--- config.mk ---
export PLATFORM = asap7
export DESIGN_NAME = req_initiator
export DESIGN_NICKNAME = d
export VERILOG_FILES = /design/src/rtl/req_initiator.sv
export SDC_FILE = /design/constraint.sdc
export NUM_CORES = 1
export LEC_CHECK = 0
export BUFFER_PORTS_ARGS = -buffer_cell BUFx3_ASAP7_75t_R
export CAP_MARGIN = 20
export CORE_MARGIN = 0.75
export CORE_UTILIZATION = 59
export CORNER = TC
export CTS_BUF_LIST = BUFx4_ASAP7_75t_R BUFx8_ASAP7_75t_R
export CTS_CLUSTER_SIZE = 30
export DETAILED_ROUTE_END_ITERATION = 16
export PLACE_DENSITY_LB_ADDON = 0.3
export SLEW_MARGIN = 20
export SYNTH_ARGS = -nofsm -noshare
export SYNTH_HDL_FRONTEND = slang
export SYNTH_SLANG_ARGS = --single-unit
--- constraint.sdc ---
# times in ps, capacitances in fF
create_clock -name clk -period 255 [get_ports clk]
set_input_delay 12.75 -clock clk [delete_from_list [all_inputs] [get_ports clk]]
set_output_delay 12.75 -clock clk [all_outputs]
set_load 0.5 [all_outputs]
--- src/rtl/req_initiator.sv ---
// req_initiator
//
// Request/acknowledge initiator. On a start command it raises req toward a
// target and waits for the target's answer:
//   ack   - the target accepted; hold req for XFER_LEN transfer cycles, then
//           spend one END cycle flagging endtx and done.
//   retry - the target refused; drop req for BACKOFF cycles and reissue, up
//           to MAX_RETRY reissues, after which the attempt is abandoned.
//   busy  - the target is stalled; keep req up and pause the timeout.
//   none  - count toward TIMEOUT; abandon the attempt when it is reached.
// Abandoned attempts pulse fail for one cycle.
//
// Parameters
//   XFER_LEN  - transfer cycles after ack (1..255)
//   BACKOFF   - req-low cycles after a retry before reissue (1..255)
//   MAX_RETRY - reissues allowed before giving up
//   TIMEOUT   - non-busy cycles to wait for ack or retry (>= 1)
//
// Ports
//   clk       - system clock, rising edge
//   reset     - asynchronous, active-high reset
//   start     - begin one transaction (only looked at while idle)
//   ack       - target accepts the request
//   retry     - target rejects the request
//   busy      - target stalled
//   req       - request to target
//   endtx     - one-cycle end-of-transaction marker
//   done      - one-cycle successful completion pulse
//   fail      - one-cycle abort pulse (retry limit or timeout)
//   active    - high whenever a transaction is in progress
//   retry_cnt - retries taken in the current transaction
//
// All outputs come straight from flops. Their next values are derived from
// the next state so they line up with the state they describe.

module req_initiator #(
  parameter int XFER_LEN  = 4,
  parameter int BACKOFF   = 2,
  parameter int MAX_RETRY = 3,
  parameter int TIMEOUT   = 8,
  localparam int RCW      = (MAX_RETRY < 1) ? 1 : $clog2(MAX_RETRY + 1)
) (
  input  logic           clk,
  input  logic           reset,
  input  logic           start,
  input  logic           ack,
  input  logic           retry,
  input  logic           busy,
  output logic           req,
  output logic           endtx,
  output logic           done,
  output logic           fail,
  output logic           active,
  output logic [RCW-1:0] retry_cnt
);

  localparam int XW = $clog2(XFER_LEN + 1);
  localparam int BW = $clog2(BACKOFF + 1);
  localparam int TW = $clog2(TIMEOUT + 1);

  localparam logic [XW-1:0]  XFER_LAST = XW'(XFER_LEN - 1);
  localparam logic [BW-1:0]  BO_LAST   = BW'(BACKOFF - 1);
  localparam logic [TW-1:0]  TMO_LAST  = TW'(TIMEOUT - 1);
  localparam logic [RCW-1:0] RETRY_MAX = RCW'(MAX_RETRY);

  localparam logic [2:0] S_IDLE    = 3'd0;
  localparam logic [2:0] S_REQ     = 3'd1;
  localparam logic [2:0] S_XFER    = 3'd2;
  localparam logic [2:0] S_END     = 3'd3;
  localparam logic [2:0] S_BACKOFF = 3'd4;

  logic [2:0]     state_q, state_d;
  logic [RCW-1:0] retry_cnt_q, retry_cnt_d;
  logic [TW-1:0]  tmo_q, tmo_d;
  logic [BW-1:0]  bo_q, bo_d;
  logic [XW-1:0]  xfer_q, xfer_d;
  logic           req_q, req_d;
  logic           endtx_q, endtx_d;
  logic           done_q, done_d;
  logic           fail_q, fail_d;
  logic           active_q, active_d;

  // Next-state and counter logic. In REQ the target's answer is resolved
  // with retry taking precedence over ack, and ack over busy.
  always_comb begin
    state_d     = state_q;
    retry_cnt_d = retry_cnt_q;
    tmo_d       = tmo_q;
    bo_d        = bo_q;
    xfer_d      = xfer_q;
    endtx_d     = 1'b0;
    done_d      = 1'b0;
    fail_d      = 1'b0;

    case (state_q)
      S_IDLE: begin
        if (start) begin
          state_d     = S_REQ;
          retry_cnt_d = '0;
          tmo_d       = '0;
        end
      end

      S_REQ: begin
        if (retry) begin
          // retry_cnt keeps its final value after giving up so the
          // reason for the failure stays visible until the next start.
          if (retry_cnt_q == RETRY_MAX) begin
            state_d = S_IDLE;
            fail_d  = 1'b1;
          end else begin
            state_d     = S_BACKOFF;
            retry_cnt_d = retry_cnt_q + RCW'(1);
            tmo_d       = '0;
            bo_d        = '0;
          end
        end else if (ack) begin
          state_d = S_XFER;
          xfer_d  = '0;
        end else if (!busy) begin
          // busy freezes the timeout; only silent cycles count.
          tmo_d = tmo_q + TW'(1);
          if (tmo_q == TMO_LAST) begin
            state_d = S_IDLE;
            fail_d  = 1'b1;
          end
        end
      end

      S_BACKOFF: begin
        if (bo_q == BO_LAST) begin
          state_d = S_REQ;
        end else begin
          bo_d = bo_q + BW'(1);
        end
      end

      S_XFER: begin
        if (xfer_q == XFER_LAST) begin
          state_d = S_END;
          endtx_d = 1'b1;
          done_d  = 1'b1;
        end else begin
          xfer_d = xfer_q + XW'(1);
        end
      end

      S_END: begin
        state_d = S_IDLE;
      end

      default: begin
        state_d = S_IDLE;
      end
    endcase

    req_d    = (state_d == S_REQ) || (state_d == S_XFER) || (state_d == S_END);
    active_d = (state_d != S_IDLE);
  end

  // State, counters and registered outputs.
  always_ff @(posedge clk or posedge reset) begin
    if (reset) begin
      state_q     <= S_IDLE;
      retry_cnt_q <= '0;
      tmo_q       <= '0;
      bo_q        <= '0;
      xfer_q      <= '0;
      req_q       <= 1'b0;
      endtx_q     <= 1'b0;
      done_q      <= 1'b0;
      fail_q      <= 1'b0;
      active_q    <= 1'b0;
    end else begin
      state_q     <= state_d;
      retry_cnt_q <= retry_cnt_d;
      tmo_q       <= tmo_d;
      bo_q        <= bo_d;
      xfer_q      <= xfer_d;
      req_q       <= req_d;
      endtx_q     <= endtx_d;
      done_q      <= done_d;
      fail_q      <= fail_d;
      active_q    <= active_d;
    end
  end

  assign req       = req_q;
  assign endtx     = endtx_q;
  assign done      = done_q;
  assign fail      = fail_q;
  assign active    = active_q;
  assign retry_cnt = retry_cnt_q;

endmodule

--- asap7_excerpts/config.mk ---
# Some lines of asap7/config.mk
# The design's config.mk overrides what is set with ?=.
export DONT_USE_CELLS          = *x1p*_ASAP7* *xp*_ASAP7*
export DONT_USE_CELLS          += SDF* ICG*
export IO_PLACER_H             ?= M4
export IO_PLACER_V             ?= M5
export PLACE_DENSITY ?= 0.60
export MIN_ROUTING_LAYER       ?= M2
export MIN_CLK_ROUTING_LAYER   ?= M4
export MAX_ROUTING_LAYER       ?= M7
--- asap7_excerpts/tech.lef ---
# Some lines of asap7/lef/asap7_tech_1x_201209.lef
LAYER M1
  TYPE ROUTING ;
  DIRECTION VERTICAL ;
  PITCH 0.036 ;
  WIDTH 0.018 ;
END M1
LAYER M2
  TYPE ROUTING ;
  DIRECTION HORIZONTAL ;
  WIDTH 0.018 ;
  PITCH 0.045 0.036 ;
END M2
LAYER M3
  TYPE ROUTING ;
  DIRECTION VERTICAL ;
  PITCH 0.036 ;
  WIDTH 0.018 ;
END M3
LAYER M4
  TYPE ROUTING ;
  DIRECTION HORIZONTAL ;
  PITCH 0.048 ;
  WIDTH 0.024 ;
END M4
LAYER M5
  TYPE ROUTING ;
  DIRECTION VERTICAL ;
  PITCH 0.048 ;
  WIDTH 0.024 ;
END M5
LAYER M6
  TYPE ROUTING ;
  DIRECTION HORIZONTAL ;
  PITCH 0.064 ;
  WIDTH 0.032 ;
END M6
LAYER M7
  TYPE ROUTING ;
  DIRECTION VERTICAL ;
  PITCH 0.064 ;
  WIDTH 0.032 ;
  TYPE ROUTING ;
  DIRECTION VERTICAL ;
END M7
# Some lines of asap7/lef/asap7sc7p5t_28_R_1x_220121a.lef
SITE asap7sc7p5t
  CLASS CORE ;
  SIZE 0.054 BY 0.270 ;
END asap7sc7p5t
--- asap7_excerpts/setRC.tcl ---
# Some lines of asap7/setRC.tcl
# kohm/um and fF/um, for estimates until the routed wires are extracted.
set_layer_rc -layer M2 -resistance 4.62311E-02 -capacitance 1.84542E-01
set_layer_rc -layer M3 -resistance 3.63251E-02 -capacitance 1.53955E-01
set_layer_rc -layer M4 -resistance 2.03083E-02 -capacitance 1.89434E-01
set_layer_rc -layer M5 -resistance 1.93005E-02 -capacitance 1.71593E-01
set_layer_rc -layer M6 -resistance 1.18619E-02 -capacitance 1.76146E-01
set_layer_rc -layer M7 -resistance 1.25311E-02 -capacitance 1.47030E-01
set_wire_rc -signal -resistance 3.23151E-02 -capacitance 1.73323E-01
set_wire_rc -clock -resistance 5.13971E-02 -capacitance 1.44549E-01
--- asap7_excerpts/cells.lib ---
/* Parts of the Liberty data used for synthesis and timing (excerpt, values as in the source).
   Cells: for some kinds of gate, the type with the most instances after synthesis of the first run.
   It also covers part of the worst setup path after layout of the first run. Some of that path's
   arcs have their delay table, with only the index points near the path's slews and loads. Units
   and nominal conditions, the same in each file, are given once. Everything else is left out. */
/* asap7/lib/NLDM/asap7sc7p5t_INVBUF_RVT_TT_nldm_220122.lib.gz */
library (asap7sc7p5t_INVBUF_RVT_TT_nldm_211120) {
  delay_model : table_lookup;
  capacitive_load_unit (1,ff);
  leakage_power_unit : "1pW";
  time_unit : "1ps";
  voltage_unit : "1V";
  nom_temperature : 25;
  nom_voltage : 0.7;
  operating_conditions (PVT_0P7V_25C) {
    process : 1;
    temperature : 25;
    voltage : 0.7;
  }
  cell (INVx1_ASAP7_75t_R) {
    area : 0.04374;
    leakage_power () {
      value : 51.1588;
    }
    pin (Y) {
      direction : output;
      function : "!A";
    }
    pin (A) {
      direction : input;
      capacitance : 0.619928;
    }
  }
}
/* asap7/lib/NLDM/asap7sc7p5t_OA_RVT_TT_nldm_211120.lib.gz */
library (asap7sc7p5t_OA_RVT_TT_nldm_211120) {
  cell (OA21x2_ASAP7_75t_R) {
    area : 0.10206;
    leakage_power () {
      value : 177.822;
    }
    pin (Y) {
      direction : output;
      function : "(A1 * B) + (A2 * B)";
    }
    pin (A1) {
      direction : input;
      capacitance : 0.554684;
    }
    pin (A2) {
      direction : input;
      capacitance : 0.584891;
    }
    pin (B) {
      direction : input;
      capacitance : 0.572654;
    }
  }
}
/* asap7/lib/NLDM/asap7sc7p5t_SEQ_RVT_TT_nldm_220123.lib */
library (asap7sc7p5t_SEQ_RVT_TT_nldm_220123) {
  lu_table_template (delay_template_7x7) {
    variable_1 : input_net_transition;
    variable_2 : total_output_net_capacitance;
  }
  cell (DFFASRHQNx1_ASAP7_75t_R) {
    area : 0.37908;
    leakage_power () {
      value : 288.555;
    }
    pin (QN) {
      direction : output;
      function : "IQN";
      timing () {
        related_pin : "CLK";
        timing_sense : non_unate;
        timing_type : rising_edge;
        cell_rise (delay_template_7x7) {
          index_1 ("20, 40, 80");
          index_2 ("2.88, 5.76");
          values ( \
            "70.0939, 84.197", \
            "75.668, 89.7751", \
            "83.5705, 97.6775" \
          );
        }
      }
    }
    pin (CLK) {
      direction : input;
      capacitance : 0.462899;
    }
    pin (D) {
      direction : input;
      capacitance : 0.561679;
    }
    pin (RESETN) {
      direction : input;
      capacitance : 0.73979;
    }
    pin (SETN) {
      direction : input;
      capacitance : 1.07945;
    }
    ff (IQN,IQNN) {
      clear : "!SETN";
      clocked_on : "CLK";
      next_state : "!D";
      preset : "!RESETN";
    }
  }
}
/* asap7/lib/NLDM/asap7sc7p5t_SIMPLE_RVT_TT_nldm_211120.lib.gz */
library (asap7sc7p5t_SIMPLE_RVT_TT_nldm_211120) {
  lu_table_template (delay_template_7x7_x1) {
    variable_1 : input_net_transition;
    variable_2 : total_output_net_capacitance;
  }
  cell (AND3x1_ASAP7_75t_R) {
    area : 0.08748;
    leakage_power () {
      value : 100.76;
    }
    pin (Y) {
      direction : output;
      function : "(A * B * C)";
      timing () {
        related_pin : "C";
        timing_sense : positive_unate;
        timing_type : combinational;
        cell_fall (delay_template_7x7_x1) {
          index_1 ("20, 40");
          index_2 ("0.72, 1.44, 2.88");
          values ( \
            "20.4921, 23.1757, 28.1149", \
            "25.9776, 28.7748, 33.8401" \
          );
        }
      }
    }
    pin (A) {
      direction : input;
      capacitance : 0.589755;
    }
    pin (B) {
      direction : input;
      capacitance : 0.553015;
    }
    pin (C) {
      direction : input;
      capacitance : 0.55229;
    }
  }
  cell (NAND2x1_ASAP7_75t_R) {
    area : 0.08748;
    leakage_power () {
      value : 91.2355;
    }
    pin (Y) {
      direction : output;
      function : "(!A) + (!B)";
    }
    pin (A) {
      direction : input;
      capacitance : 0.990183;
    }
    pin (B) {
      direction : input;
      capacitance : 0.990331;
    }
  }
  cell (NAND3x2_ASAP7_75t_R) {
    area : 0.2916;
    pin (Y) {
      direction : output;
      function : "(!A) + (!B) + (!C)";
      timing () {
        related_pin : "B";
        timing_sense : negative_unate;
        timing_type : combinational;
        cell_rise (delay_template_7x7_x1) {
          index_1 ("10, 20, 40");
          index_2 ("1.44, 2.88, 5.76");
          values ( \
            "14.2226, 17.2823, 23.2594", \
            "17.7702, 20.8976, 26.8154", \
            "23.8288, 27.7696, 34.2778" \
          );
        }
      }
    }
    pin (A) {
      direction : input;
      capacitance : 2.64384;
    }
    pin (B) {
      direction : input;
      capacitance : 2.58437;
    }
    pin (C) {
      direction : input;
      capacitance : 2.38467;
    }
  }
  cell (NOR3x2_ASAP7_75t_R) {
    area : 0.2916;
    pin (Y) {
      direction : output;
      function : "(!A * !B * !C)";
      timing () {
        related_pin : "B";
        timing_sense : negative_unate;
        timing_type : combinational;
        cell_fall (delay_template_7x7_x1) {
          index_1 ("40, 80");
          index_2 ("1.44, 2.88");
          values ( \
            "20.7118, 24.1255", \
            "27.6613, 32.4881" \
          );
        }
      }
    }
    pin (A) {
      direction : input;
      capacitance : 2.66285;
    }
    pin (B) {
      direction : input;
      capacitance : 2.60414;
    }
    pin (C) {
      direction : input;
      capacitance : 2.40228;
    }
  }
  cell (OR5x1_ASAP7_75t_R) {
    area : 0.11664;
    pin (Y) {
      direction : output;
      function : "(A) + (B) + (C) + (D) + (E)";
      timing () {
        related_pin : "E";
        timing_sense : positive_unate;
        timing_type : combinational;
        cell_fall (delay_template_7x7_x1) {
          index_1 ("5, 10, 20");
          index_2 ("1.44, 2.88, 5.76, 11.52");
          values ( \
            "49.9858, 57.2298, 69.0952, 89.6148", \
            "51.051, 58.3369, 70.1981, 90.7104", \
            "52.9409, 60.2208, 72.0801, 92.6114" \
          );
        }
      }
    }
    pin (A) {
      direction : input;
      capacitance : 0.516661;
    }
    pin (B) {
      direction : input;
      capacitance : 0.469667;
    }
    pin (C) {
      direction : input;
      capacitance : 0.468006;
    }
    pin (D) {
      direction : input;
      capacitance : 0.468636;
    }
    pin (E) {
      direction : input;
      capacitance : 0.505944;
    }
  }
}
The excerpt's cells in the synthesized netlist of the first run

Cells by type:

| library cell                  | number | total area (µm²) |
|---|---|---|
| DFFASRHQNx1                   | 18     | 6.823 |
| INVx1                         | 18     | 0.787 |
| NAND2x1                       | 9      | 0.787 |
| OA21x2                        | 7      | 0.714 |
| AND3x1                        | 7      | 0.612 |
| OR5x1                         | 2      | 0.233 |
| NAND3x2                       | 1      | 0.292 |
| NOR3x2                        | 1      | 0.292 |
| types not in the excerpt (17) | 42     | 4.053 |
| total                         | 105    | 14.595 |

Cell delays on the worst setup path of the routed design of the first run

Extracted parasitics: loads include the wires, and delays are computed at the effective capacitance, not at the whole load.

Kind: register to register
Launch clock arrival: 51.1 ps

Arcs:

| library cell | timing arc | transitions  | wire delay to the input (ps) | input transition (ps) | fanout | output load (fF) | arc delay (ps) |
|---|---|---|---|---|---|---|---|
| DFFASRHQNx1  | CLK to QN  | rise to rise | 0.0                          | 20.1                  | 3      | 4.02             | 75.6 |
| NOR3x2       | B to Y     | rise to fall | 0.3                          | 50.4                  | 2      | 1.89             | 23.7 |
| AND3x1       | C to Y     | fall to fall | 0.1                          | 23.9                  | 2      | 1.06             | 22.8 |
| OR5x1        | E to Y     | fall to fall | 0.1                          | 11.1                  | 2      | 3.76             | 62.0 |
| NAND3x2      | B to Y     | fall to rise | 0.4                          | 38.9                  | 2      | 1.26             | 23.0 |
| OR2x2        | B to Y     | rise to rise | 0.1                          | 22.1                  | 1      | 0.61             | 21.6 |

Arrival time: 280.6 ps
Required time: 290.7 ps
Setup slack: 10.0 ps

==> run_results.csv, run 1 <==
group,metric,value,unit
job,maxCapViolCount,0,
timing,period_minus_slack,245,ps
clock_tree,cts_tree,"built",
layout,finalNonFillerCells,179,
logic_synthesis,synth_top_cell_by_area,"DFFASRHQNx1",
pwr,powerDensity,22500,mW/mm^2
critical_path,reg2reg_depth,5,
worst_hold_path,hp-class,"input pin to register",
layout,final_area,18.3,um^2
timing,rsz0062_at_grt,"false",
place,place.gp.congestion,0.517,
critical_path,reg2reg_from,"tmo_q[2]",
timing,clock.fmax,4.08,GHz
layout,nets,150,
die,ios,13,
critical_path,worstSetupPathType,"register to register",
detailed_routing,ant_nets,0,
layout,drive_above_1_share,0.315,
status,status,"finished clean",
clock_tree,cts_sinks,18,
timing,clock-skew-final,2.58,ps
die,core,23.9,um^2
detailed_routing,routed_wirelength,235,um
detailed_routing,drc,0,
timing,whs,5.69,ps
critical_path,regToRegEndpoint,"active",
critical_path,crit_path_end_kind,"register",
global_routing,grt_pass1_wl,414,um
critical_path,cp-startpoint,"tmo_q[2]",
logic_synthesis,seq_area_frac_synth,0.468,
place,port_buffers,12,
timing,finalSetupViolations,0,
clock_tree,cts_resized,0,
logic_synthesis,synth_top_cell_area_share,0.468,
critical_path,setup.worst_path.end,"active",
logic_synthesis,syn_inst,105,
clock_tree,clkLatencyLatePin,51,ps
clock_tree,cts_buffer_depth,2,
die,die_w,6.47,um
pwr,peakVddDrop,9.62,mV
layout,utilization,0.765,
timing,worst_slew_pin_slew,148,ps
critical_path,cp-start-kind,"register",
timing,fin_crit_sh,0.961,
detailed_routing,routed_via_density,5.81,
critical_path,worstPathArrival,281,ps
global_routing,grt_max_degree,19,
logic_synthesis,yosys_warnings,1,
layout,diodes,0,
detailed_routing,routed-via-count,1040,
global_routing,grt_overflow_total,0,
layout,fill_cells,135,
global_routing,grt_pass1_vias,990,
logic_synthesis,synth.distinct_cells,25,
place,place_hpwl,185,um
clock_tree,htreeDepth,1,
timing,finalHoldViolations,0,
layout,synthToLayoutAreaGrowth,25.2,%
detailed_routing,drt_iter0_markers,16,
clock_tree,clockRootBuffer,"BUFx4",
logic_synthesis,synth_area,14.6,um^2
global_routing,grt_usage,0.0806,
place,placedCellCount,171,
worst_hold_path,hold_start,"retry",
logic_synthesis,avgSynthCellArea,0.139,um^2
timing,setup_tns,0,ps
die,rows,18,
critical_path,r2r_slack,10,ps
die,die-height,6.47,um
timing,maxSlewHeadroom,0.538,
logic_synthesis,netlist_top_cells_area,"DFFASRHQNx1, INVx1, NAND2x1",
die,initial_core_util,0.611,
timing,slew_viol_final,0,
pwr,leakagePower,12.2,nW
logic_synthesis,synth-seq-cells,18,
clock_tree,cts-buffers-inserted,3,
critical_path,crit_required,291,ps
die,die_area,41.9,um^2
place,dpl-instance-area,17.5,um^2
critical_path,cp_max_fo,3,
detailed_routing,drtPass1Iterations,2,
clock_tree,clk_pin_slew_worst_paths,20,ps
detailed_routing,wl_per_cell,1.31,um
## cell type report
class,instances,area [um^2],share of cell area
clock buffers,4,0.481,0.0263
inverters,19,0.846,0.0463
multi-input cells,63,6.50,0.356
flip-flops and latches,18,6.82,0.374
well taps,36,1.05,0.0575
tie cells,18,0.787,0.0431
repair buffers,21,1.78,0.0974
## sequential cells by signal, indices dropped and copies added (netlist names), 2 cells and up
signal,count
tmo_q,4
bo_q,2
state_q,3
retry_cnt,2
xfer_q,3
## critical path, stage by stage (launching register included)
cell	delay [ps]
DFFASRHQNx1	76
NOR3x2	24
AND3x1	23
OR5x1	62
NAND3x2	23
OR2x2	22
## cell usage after synthesis
library cell  instances
AND2x2                4
AND3x1                7
AND4x1                1
AO21x1                4
AO21x2                1
AO32x1                3
BUFx2                 2
BUFx3                 1
BUFx6f                1
DFFASRHQNx1          18
INVx1                18
INVx2                 1
NAND2x1               9
NAND3x2               1
NOR2x1                3
NOR3x2                1
OA211x2               1
OA21x2                7
OAI21x1               6
OAI22x1               1
OR2x2                 4
OR3x1                 5
OR4x1                 3
OR5x1                 2
TIEHIx1               1
## where the power goes
part	leakage (nW)	switching (mW)	internal (mW)
registers	2.84	0.0322	0.111
logic	8.79	0.103	0.105
clock network	0.597	0.0261	0.0344
total	12.2	0.161	0.250
## worst min-delay path by stage
| stage | endpoint | slack (ps) | cells after the start |
|---|---|---|---|
| global route | retry_cnt[0] | 4 | 3 |
| detailed placement | retry_cnt[0] | 46 | 2 |
| floorplan | retry_cnt[0] | 24 | 1 |
| CTS | retry_cnt[0] | 5 | 3 |
| finish | retry_cnt[0] | 6 | 3 |
| global placement | retry_cnt[0] | 46 | 2 |
## per-stage QoR
step	worst slack, ps	power, mW
2_1_floorplan	10.3	0.313
3_3_place_gp	17.2	0.346
3_5_place_dp	13.8	0.352
4_1_cts	9.71	0.413
5_1_grt	3.16	0.429
6_report	10.0	0.411
## metal layers
metal  track usage  wire length (um)
M2           0.154                77
M3           0.172               129
M4          0.0272                16
M5          0.0429                11
M6               0                 0
M7               0                 0
## layout by cell type, fill, tap and decap left out
| master | n |
|---|---|
| TIEHIx1 | 18 |
| INVx2 | 1 |
| OA211x2 | 1 |
| AND4x1 | 1 |
| AO32x1 | 3 |
| OR2x2 | 4 |
| DFFASRHQNx1 | 18 |
| AND2x2 | 4 |
| OR3x1 | 5 |
| AO21x1 | 4 |
| OR5x1 | 2 |
| BUFx3 | 17 |
| INVx1 | 18 |
| BUFx8 | 1 |
| BUFx2 | 4 |
| AND3x1 | 7 |
| OAI22x1 | 1 |
| AO21x2 | 1 |
| NAND2x1 | 9 |
| NOR3x2 | 1 |
| NAND3x2 | 1 |
| NOR2x1 | 3 |
| BUFx4 | 3 |
| OAI21x1 | 6 |
| OA21x2 | 7 |
| OR4x1 | 3 |
## cell families (layout without fill, tap and decap cells)
kind of cell	after synthesis	in the layout	synth area share
flops	18	18	0.468
compound gates	23	23	0.170
other cells	1	18	0.00300
buf+inv	23	44	0.0839
simple gates	40	40	0.276
## timing repair
item                                   CTS  global route
hold buffers                             4             0
setup buffers                            0             0
endpoints found under the hold margin   21             0
Note: power is estimated with default switching activity, not from simulation.
==> run 2: changes to the inputs <==
--- a/config.mk
+++ b/config.mk
@@ -14,6 +14,7 @@
 export CTS_CLUSTER_SIZE = 30
 export DETAILED_ROUTE_END_ITERATION = 16
 export PLACE_DENSITY_LB_ADDON = 0.3
+export SETUP_SLACK_MARGIN = 5.0
 export SLEW_MARGIN = 20
 export SYNTH_ARGS = -nofsm -noshare
 export SYNTH_HDL_FRONTEND = slang
==> constraint.sdc (replaced) <==
# times in ps, capacitances in fF
create_clock -name clk -period 280 [get_ports clk]
set_input_delay 14 -clock clk [delete_from_list [all_inputs] [get_ports clk]]
set_output_delay 14 -clock clk [all_outputs]
set_load 0.5 [all_outputs]
==> run_results.csv, run 2 (synthesized netlist as in run 1, its figures left out) <==
group,metric,value,unit
status,status,"finished clean",
layout,regMostFlops,"tmo_q",
timing,clock-skew-final,2.79,ps
clock_tree,clkLatencyLatePin,51,ps
die,die-height,6.47,um
timing,whs,0.998,ps
detailed_routing,routed_wirelength,225,um
die,core,23.9,um^2
worst_hold_path,hp-class,"input pin to register",
clock_tree,holdBufCountCts,3,
clock_tree,cts_resized,0,
place,place.gp.congestion,0.526,
critical_path,crit_path_top_delay_cell,"DFFASRHQNx1",
timing,worst_slew_pin_slew,148,ps
clock_tree,clk_pin_slew_worst_paths,21,ps
timing,finalHoldViolations,0,
timing,clock.fmax,4.05,GHz
place,pre_cts_slack,39.3,ps
clock_tree,cts_sinks,18,
job,maxCapViolCount,0,
critical_path,cp-start-kind,"register",
detailed_routing,routed_via_density,5.69,
layout,largest_registers,"tmo_q (4), state_q (3), xfer_q (3)",
critical_path,cp_slowest_stage_delay,76,ps
layout,nets,149,
layout,final_cell_mix,"INVx1, DFFASRHQNx1, TIEHIx1, BUFx3, NAND2x1",
global_routing,grt_pass1_vias,976,
layout,diodes,0,
die,ios,13,
timing,rsz0062_at_grt,"false",
global_routing,grt_pass1_wl,413,um
timing,finalSetupViolations,0,
layout,drive_above_1_share,0.310,
clock_tree,cts_tree,"built",
clock_tree,clockRootBuffer,"BUFx4",
timing,fin_crit_sh,0.881,
global_routing,grt_overflow_total,0,
clock_tree,cts_buffer_depth,2,
die,rows,18,
die,die_w,6.47,um
timing,setup_ws,33.4,ps
clock_tree,cts-buffers-inserted,3,
global_routing,grt_max_degree,19,
detailed_routing,routed-via-count,1012,
detailed_routing,drt_iter0_markers,8,
critical_path,worstSetupPathType,"register to register",
die,die_area,41.9,um^2
place,place_hpwl,176,um
clock_tree,post-cts-setup-buffers,0,
detailed_routing,drtPass1Iterations,3,
layout,largest_reg_flops,4,
critical_path,crit_family,"simple AND/OR/NAND/NOR gates",
critical_path,worstPathArrival,281,ps
critical_path,critPathBufInv,0,
die,initial_core_util,0.611,
global_routing,grt_usage,0.0761,
critical_path,cp_max_fo,3,
layout,synthToLayoutAreaGrowth,24.7,%
pwr,peakVddDrop,9.95,mV
critical_path,crit_path_end_kind,"register",
timing,setup_tns,0,ps
pwr,powerDensity,20500,mW/mm^2
detailed_routing,ant_nets,0,
detailed_routing,drc,0,
timing,slew_viol_final,0,
critical_path,path_cells,"NOR3x2, AND3x1, OR5x1, NAND3x2, OR2x2",
timing,period_minus_slack,247,ps
detailed_routing,wl_per_cell,1.26,um
clock_tree,htreeDepth,1,
place,port_buffers,12,
pwr,leakagePower,12.2,nW
timing,maxSlewHeadroom,0.539,
pwr,finalPower,373,uW
critical_path,crit_required,314,ps
## run 2: cell count changes in the layout (fill, tap and decap cells not counted)
cell / previous run / this run
BUFx2: 4 / 3
## run 2: layer usage
layer  up-vias  track usage  wire, um
M3          45        0.153       121
M4          13       0.0161        17
M2         551        0.174        80
M5           0       0.0303         5
M6           0            0         0
M1         403            -         -
M7           -            0         0
## run 2: stage by stage
stage / std cells / utilization / area (um^2)
2_1_floorplan: 122 / - / 15.3
3_3_place_gp: 171 / 0.733 / 17.5
3_5_place_dp: 171 / 0.733 / 17.5
4_1_cts: 178 / 0.762 / 18.2
5_1_grt: 178 / 0.762 / 18.2
6_report: 178 / 0.762 / 18.2
## run 2: report_power, final
| part | switching (mW) | internal (mW) |
|---|---|---|
| clock | 0.0233 | 0.0313 |
| combinational | 0.0935 | 0.0957 |
| sequential | 0.0289 | 0.101 |
| total | 0.146 | 0.228 |
## run 2: path summary, 6_finish.rpt
check	from	end	slack (ps)	cells past startpoint
worst min register to register	xfer_q[2]	xfer_q[2]	74	2
worst max register to register	tmo_q[2]	active	33	5
min in group asynchronous	reset	bo_q[0]	11	3
worst min-delay path	start	retry_cnt[1]	1	3
worst max-delay path	tmo_q[2]	active	33	5
max in group asynchronous	reset	state_q[2]	242	3
## run 2: worst min-delay path, stage by stage
cell    delay, ps
BUFx3          15
AND3x1         28
NOR2x1         11
## run 2: layout make-up
class                           instances  area [um^2]
Clock buffer                            4        0.481
Fill cell                             132         5.69
Tie cell                               18        0.787
Sequential cell                        18         6.82
Timing Repair Buffer                   20         1.71
Inverter                               19        0.846
Tap cell                               36         1.05
Multi-Input combinational cell         63         6.50
==> run 3: changes to the inputs <==
--- a/config.mk
+++ b/config.mk
@@ -6,13 +6,14 @@
 export NUM_CORES = 1
 export LEC_CHECK = 0
 export BUFFER_PORTS_ARGS = -buffer_cell BUFx3_ASAP7_75t_R
-export CAP_MARGIN = 20
+export CAP_MARGIN = 5
 export CORE_MARGIN = 0.75
 export CORE_UTILIZATION = 59
 export CORNER = TC
 export CTS_BUF_LIST = BUFx4_ASAP7_75t_R BUFx8_ASAP7_75t_R
 export CTS_CLUSTER_SIZE = 30
 export DETAILED_ROUTE_END_ITERATION = 16
+export MAX_ROUTING_LAYER = M5
 export PLACE_DENSITY_LB_ADDON = 0.3
 export SETUP_SLACK_MARGIN = 5.0
 export SLEW_MARGIN = 20
==> run_results.csv, run 3 (synthesized netlist as in run 1, its figures left out) <==
group,metric,value,unit
timing,slew_viol_final,0,
die,die-height,6.47,um
critical_path,cp-start-kind,"register",
critical_path,crit_required,315,ps
clock_tree,cts_buffer_depth,2,
layout,nets,149,
clock_tree,clkLatencyLatePin,51,ps
timing,finalSetupViolations,0,
layout,diodes,0,
critical_path,worstPathArrival,279,ps
timing,clock-skew-final,2.69,ps
layout,largest_registers,"tmo_q (4), state_q (3), xfer_q (3)",
critical_path,crit_path_top_delay_cell,"DFFASRHQNx1",
die,core,23.9,um^2
global_routing,grt_pass1_wl,417,um
layout,synthToLayoutAreaGrowth,24.7,%
place,port_buffers,12,
detailed_routing,drtPass1Iterations,3,
layout,largest_reg_flops,4,
pwr,peakVddDrop,9.12,mV
die,rows,18,
critical_path,cp_slowest_stage_delay,75,ps
clock_tree,clockRootBuffer,"BUFx4",
layout,final_area,18.2,um^2
timing,maxSlewHeadroom,0.536,
timing,fin_crit_sh,0.873,
critical_path,path_cells,"NOR3x2, AND3x1, OR5x1, NAND3x2, OR2x2",
detailed_routing,drc,0,
layout,final_cell_mix,"INVx1, DFFASRHQNx1, TIEHIx1, BUFx3, NAND2x1",
layout,drive_above_1_share,0.310,
die,ios,13,
detailed_routing,wl_per_cell,1.27,um
timing,period_minus_slack,244,ps
global_routing,grt_pass1_vias,993,
critical_path,path_depth,5,
layout,regMostFlops,"tmo_q",
clock_tree,cts-buffers-inserted,3,
pwr,leakagePower,12.2,nW
critical_path,cp-startpoint,"tmo_q[2]",
timing,rsz0062_at_grt,"false",
critical_path,cp_max_fo,3,
clock_tree,post-cts-setup-buffers,0,
status,status,"finished clean",
detailed_routing,drt_iter0_markers,13,
layout,utilization,0.762,
global_routing,grt_usage,0.102,
place,place.gp.congestion,0.550,
detailed_routing,routed_via_density,5.63,
global_routing,grt_max_degree,19,
die,die_area,41.9,um^2
critical_path,r2r_slack,36,ps
timing,setup_tns,0,ps
detailed_routing,routed-via-count,1002,
place,place_hpwl,176,um
detailed_routing,ant_nets,0,
critical_path,regToRegEndpoint,"active",
detailed_routing,routed_wirelength,226,um
clock_tree,clk_pin_slew_worst_paths,20,ps
critical_path,critPathBufInv,0,
pwr,switchingPower,146,uW
pwr,comb_power_share,0.507,
timing,clock.fmax,4.09,GHz
critical_path,reg2reg_depth,5,
place,dpl-instance-area,17.5,um^2
clock_tree,htreeDepth,1,
critical_path,crit_path_end_kind,"register",
pwr,powerDensity,20500,mW/mm^2
timing,worst_slew_pin_slew,148,ps
critical_path,reg2reg_from,"tmo_q[2]",
pwr,clkPwrFrac,0.145,
pwr,seqPwrFrac,0.348,
clock_tree,cts_tree,"built",
global_routing,grt_overflow_total,0,
critical_path,worstSetupPathType,"register to register",
timing,finalHoldViolations,0,
pwr,p_int,228,uW
die,initial_core_util,0.611,
pwr,switching_share,0.390,
job,maxCapViolCount,0,
worst_hold_path,hp-class,"input pin to register",
critical_path,setup.worst_path.end,"active",
clock_tree,cts_sinks,18,
critical_path,crit_family,"simple AND/OR/NAND/NOR gates",
die,die_w,6.47,um
-- run 3: cell counts in the layout (fill, tap and decap cells not counted) --
No cell type changed its count.
-- run 3: worst min path at each step --
stage          start  slack [ps]            to  cells after the start
2_1_floorplan  retry          25  retry_cnt[0]                      1
3_3_place_gp   retry          47  retry_cnt[0]                      2
3_5_place_dp   retry          47  retry_cnt[0]                      2
4_1_cts        start           1  retry_cnt[1]                      3
5_1_grt        start           3  retry_cnt[1]                      3
6_report       start           2  retry_cnt[1]                      3
-- run 3: metal layers --
metal,global-route usage,share of wire,wire length [um],vias to the layer above
M6,-,0,0,0
M7,-,0,0,-
M5,0.0335,0.031,7,0
M1,-,-,-,404
M2,0.162,0.35,78,537
M4,0.0242,0.080,18,14
M3,0.163,0.54,122,47
-- run 3: power by group through the flow --
| stage | Clock, mW | Sequential [mW] | Combinational [mW] |
|---|---|---|---|
| 3_5_place_dp | 0 | 0.132 | 0.188 |
| 6_report | 0.0541 | 0.130 | 0.189 |
| 3_3_place_gp | 0 | 0.130 | 0.185 |
| 5_1_grt | 0.0574 | 0.133 | 0.200 |
| 2_1_floorplan | 0 | 0.128 | 0.157 |
| 4_1_cts | 0.0549 | 0.130 | 0.190 |
-- run 3: metrics by stage --
stage	instances	setup slack, ps	total power, mW	hold slack, ps
after floorplan	122	35.3	0.285	24.9
after global placement	171	41.7	0.315	47.2
after detailed placement	171	40.3	0.319	47.3
after CTS	178	36.2	0.374	0.965
after global routing	178	26.6	0.390	2.88
final	178	35.5	0.373	1.85
-- run 3: repair_timing --
| action | in CTS | in global routing |
|---|---|---|
| resized for setup | 0 | 0 |
| hold endpoints to repair | 20 | 0 |
| hold buffers | 3 | 0 |
-- run 3: area by class of cell --
cell class                 count  area [um^2]
clock buffer                   4        0.481
fill                         131         5.69
inverter                      19        0.846
multi-input combinational     63         6.50
sequential                    18         6.82
tap                           36         1.05
tie                           18        0.787
timing repair buffer          20         1.71
-- run 3: tightest hold or removal path, stage by stage --
cell and delay, ps:
BUFx3 15, AND3x1 28, NOR2x1 11
